===== config.mk =====
export PLATFORM = ihp-sg13g2
export DESIGN_NAME = rr_mux_n_to_1
export DESIGN_NICKNAME = d
export VERILOG_FILES = /design/src/rtl/rr_mux_n_to_1.sv
export SDC_FILE = /design/constraint.sdc
export NUM_CORES = 1
export LEC_CHECK = 0
export BUFFER_PORTS_ARGS = -buffer_cell sg13g2_buf_2
export CAP_MARGIN = 20
export CORE_MARGIN = 24
export CORE_UTILIZATION = 35
export CTS_BUF_LIST = sg13g2_buf_8
export DETAILED_ROUTE_END_ITERATION = 6
export PLACE_DENSITY = 0.66
export SLEW_MARGIN = 20
export SYNTH_ARGS = -nofsm -noshare
export SYNTH_HDL_FRONTEND = slang
export SYNTH_SLANG_ARGS = --single-unit

===== constraint.sdc =====
create_clock -name clk -period 4.22 [get_ports clk]
set_input_delay 0.844 -clock clk [delete_from_list [all_inputs] [get_ports clk]]
set_output_delay 0.844 -clock clk [all_outputs]
set_load 0.005 [all_outputs]

===== src/rtl/rr_mux_n_to_1.sv =====
// N-channel to 1 valid/ready mux with fixed-select or round-robin source choice.
// One-cycle latency through a single output register; stalls all inputs while it is full and blocked.
module rr_mux_n_to_1 #(
  parameter int N = 8,
  parameter int W = 8,
  localparam int M = $clog2(N)
) (
  input  logic           clk,
  input  logic           rst_n,
  input  logic           mode,
  input  logic [M-1:0]   sel,
  input  logic [N*W-1:0] in_data,
  input  logic [N-1:0]   in_valid,
  output logic [N-1:0]   in_ready,
  output logic [W-1:0]   out_data,
  output logic           out_valid,
  input  logic           out_ready,
  output logic [M-1:0]   out_chan
);

  logic [W-1:0] r_out_data;
  logic         r_out_valid;
  logic [M-1:0] r_out_chan;
  logic [M-1:0] r_ptr;

  logic         w_can_accept;
  logic [M-1:0] w_gnt;
  logic         w_gnt_vld;
  logic [W-1:0] w_gnt_dat;
  logic         w_xfer;

  assign w_can_accept = !r_out_valid || out_ready;

  // Scan offsets from the top down so the smallest offset from ptr wins last.
  always_comb begin
    logic [M-1:0] idx;
    idx       = '0;
    w_gnt     = sel;
    w_gnt_vld = 1'b1;
    if (mode) begin
      w_gnt     = '0;
      w_gnt_vld = 1'b0;
      for (int k = N - 1; k >= 0; k--) begin
        idx = r_ptr + M'(k);
        if (in_valid[idx]) begin
          w_gnt     = idx;
          w_gnt_vld = 1'b1;
        end
      end
    end
  end

  always_comb begin
    w_gnt_dat = '0;
    for (int i = 0; i < N; i++) begin
      if (w_gnt == M'(i)) w_gnt_dat = in_data[i*W +: W];
    end
  end

  always_comb begin
    in_ready = '0;
    if (rst_n && w_gnt_vld && w_can_accept) in_ready[w_gnt] = 1'b1;
  end

  assign w_xfer = w_gnt_vld && in_valid[w_gnt] && w_can_accept;

  always_ff @(posedge clk or negedge rst_n) begin
    if (!rst_n) begin
      r_out_data  <= '0;
      r_out_valid <= 1'b0;
      r_out_chan  <= '0;
      r_ptr       <= '0;
    end else if (w_xfer) begin
      r_out_data  <= w_gnt_dat;
      r_out_chan  <= w_gnt;
      r_out_valid <= 1'b1;
      if (mode) r_ptr <= w_gnt + M'(1);
    end else if (r_out_valid && out_ready) begin
      r_out_valid <= 1'b0;
    end
  end

  assign out_data  = r_out_data;
  assign out_valid = r_out_valid;
  assign out_chan  = r_out_chan;

endmodule


==> metrics.md <==
| Metric | Value |
|---|---|
| Nets | a little under 500 |
| Setup Skew | 1.77 ps |
| Worst r2r src | r_ptr[1] |
| Die width | around 160 um |
| Worst setup path startpoint | in_valid[6] |
| Num rows | 29 |
| Final Critical Period | about 3700 ps |
| Vias in the first global route | 2629 |
| Ratio of cells with drive above 1 in the final layout | 26.7% |
| Most frequent cells in the layout | 98 x buf_2, 39 x buf_1, 30 x mux2_1 |
| Yosys top cell area share | between 20% and 30% |
| Dominant cell type by area after synthesis | mux4_1 |
| Pins over their fanout limit | 0 |
| CP Max Fanout | 8 |
| Post-CTS setup buffers | 0 |
| CTS root buf | buf_8 |
| Routed wire length per instance | 30.8 um |
| Maximum VDD drop | ~0.0048 V |
| Initial core utilization | a little over a third |
| CTS buffer count | 5 |
| Detail Route Antenna Nets | 0 |
| Worst-Margin Slew | about 320 ps |
| Post-synthesis mux area share | approximately 34% |
| Max transition margin | between 80% and 90% |
| CP max-delay cell | nor4_2 |
| Avg Inst Size Synth | between 15 and 20 um2 |
| PortBufs | 98 |
| Power Density | a little over 300 nW/um2 |
| Critical path cell sequence | buf_2 > buf_1 > mux4_1 > and3_2 > a221oi_1 > a221oi_1 > mux2_1 > nor4_2 > buf_1 > and2_1 > nor2b_1 > buf_2 |
| Leak pwr | approximately 470 nW |
| Largest net degree at the start of global routing | 9 |
| Vias | approximately 2600 |
| Ports | 99 |
| CP Data Required Time | 3380 ps |
| Mapped Nets | around 370 |
| Final max-slew violation count | 0 |
| Post-synth cell types | 32 |
| Cts hold-fix bufs | 0 |
| Final Wtd Congestion | 0.518 |
| Vias/cell | about 6.6 |
| Setup CP Type | input pin to primary output |
| Setup violators final | 0 |
| Combinational family with the most area after synthesis | multiplexers |
| Clock sink count | 15 |
| Critical path startpoint category | input pin |
| CTS tree | done |
| Kind of end point of the critical path | primary output |
| Initial antenna violation count | 0 |
| Detail Placement HPWL | about 11 mm |
| Fmax | 0.272 GHz |
| 1st-pass router iterations | 4 |
| Global-route wire length before repair | 18.1 mm |
| Cts repair resizes | 0 |
| Setup ws final | between 500 and 600 ps |
| Final Hold Fails | 0 |
| XOR/XNOR Fraction of Synth Area | less than 1% |
| CTS H-tree depth | 2 |
| GRT Total Usage | between 6 and 7% |
| Gr ovfl total | 0 |
| Layout area overhead | 18.3% |
| Slowest stage delay, CP | ~270 ps |
| Min-Delay Startpoint | out_data[1] |
| Run status | finished clean |
| Pre-CTS setup slack | 561 ps |
| Hold Crit Class | flop to flop |
| Die Y | 161 um |
| Compound-gate portion of the synthesized area | 13.8% |
| CTS max path bufs | 2 |
| Top delay family on crit path | simple AND/OR/NAND/NOR gates |
| Max-cap violations | 0 |
| Post-synthesis sequential area ratio | roughly 16% |
| Synth Cell Area | approximately 4500 um2 |
| Simple-gate share of the synthesized area | around a quarter |
| RSZ-0062 raised after global routing | no |
| Post-route clock period utilization | 87.2% |
| Antenna cells | 0 |
| Synth warn | 1 |
| CP arrival | between 2000 and 3000 ps |
| Clock Latency Late Sink | roughly 140 ps |
| DIE AREA | between 20000 and 30000 um2 |
| Commonest non-fill, non-tap cell in the layout | buf_2 |
| # Taps | 0 |
| Placed cell areas | between 5000 and 6000 um2 |
| Residual DRC | 0 |
| Synth Instances | 295 |
| DRT iter0 DRCs | between 200 and 250 |
| Clock slew seen by the registers of the worst setup and hold paths | about 20 ps |
| Setup_tns | 0 ps |
| Top FF cell, synth | dfrbpq_1 |
| Layout Utilization | between 40% and 50% |
| CP Buf/Inv Count | 4 |
| Area contributors post-synth | mux4_1 21%, dfrbpq_1 16%, mux2_1 12%, o21ai_1 5.3%, nor2_1 4.1% |
| Final wirelength | ~12 mm |
| Register bit total from synthesis | 15 |
| Final Cell Area | between 5000 and 6000 um2 |
| CORE AREA | 12400 um2 |
per-stage QoR:
stage / std cells / power, mW / hold WS (ps)
global route: 404 / 1.73 / 303
global placement: 398 / 1.47 / 274
CTS: 404 / 1.61 / 286
detailed placement: 398 / 1.48 / 279
finish: 404 / 1.61 / 283
floorplan: 295 / 1.32 / 270
metal layers:
metal / track usage (%) / share of wire [%] / vias to the layer above / wire (um)
Metal5: 0 / 0.11 / - / 14
Metal4: 0 / 2.6 / 2 / 319
Metal3: 8.76 / 39 / 69 / 4840
Metal2: 16.8 / 58 / 1247 / 7270
Metal1: - / - / 1330 / -
state kept, by name, indices dropped and copies added, names as in the netlist:
register and cells:
out_chan 3, out_valid 1, r_ptr 3, out_data 8
logic make-up (layout without fill, tap and decap cells):
logic type,count (synthesis),in the layout
AO/OA/AOI/OAI,61,61
XOR/XNOR,1,1
buffers and inverters,45,154
flip-flops,15,15
multiplexers,55,55
AND/OR/NAND/NOR,118,118
final timing paths:
kind / depth (start not counted) / slack, ps / endpoint
min in group asynchronous: 1 / 930 / out_chan[2]
worst max register to register: 13 / 1080 / out_chan[0]
worst max-delay path: 12 / 540 / in_ready[3]
worst min register to register: 2 / 280 / out_data[1]
max in group asynchronous: 2 / 3020 / out_data[7]
worst min-delay path: 2 / 280 / out_data[1]
area by class of cell:
type / instances / area (um2)
Timing Repair Buffer: 137 / 1170
Multi-Input combinational cell: 235 / 3180
Inverter: 11 / 59.9
Fill cell: 788 / 7090
Sequential cell: 15 / 735
Clock inverter: 1 / 5.44
Clock buffer: 5 / 118
report_power, final:
group,switching (mW),internal (mW)
Clock,0.0377,0.0876
Sequential,0.0345,0.298
Combinational,0.555,0.600
Total,0.627,0.986
worst reg2reg max path: cells and delay by family, from the launching register on:
family / cells / stage delay, ps
flip-flops: 1 / 260
multiplexers: 5 / 1160
AO/OA/AOI/OAI: 2 / 380
AND/OR/NAND/NOR: 2 / 360
buffers and inverters: 4 / 880
synth_stat cells (all sizes together) (5+ instances only):
cell / number
o21ai: 26
and3: 6
nand2b: 11
a21o: 6
mux4: 25
buf: 34
nor2: 25
nor2b: 8
a221oi: 6
a22oi: 5
a21oi: 18
nor3: 16
nand3: 10
nand2: 18
mux2: 30
and2: 13
dfrbpq: 15
or2: 5
inv: 11
No activity file was read; power rests on OpenSTA's default activity.
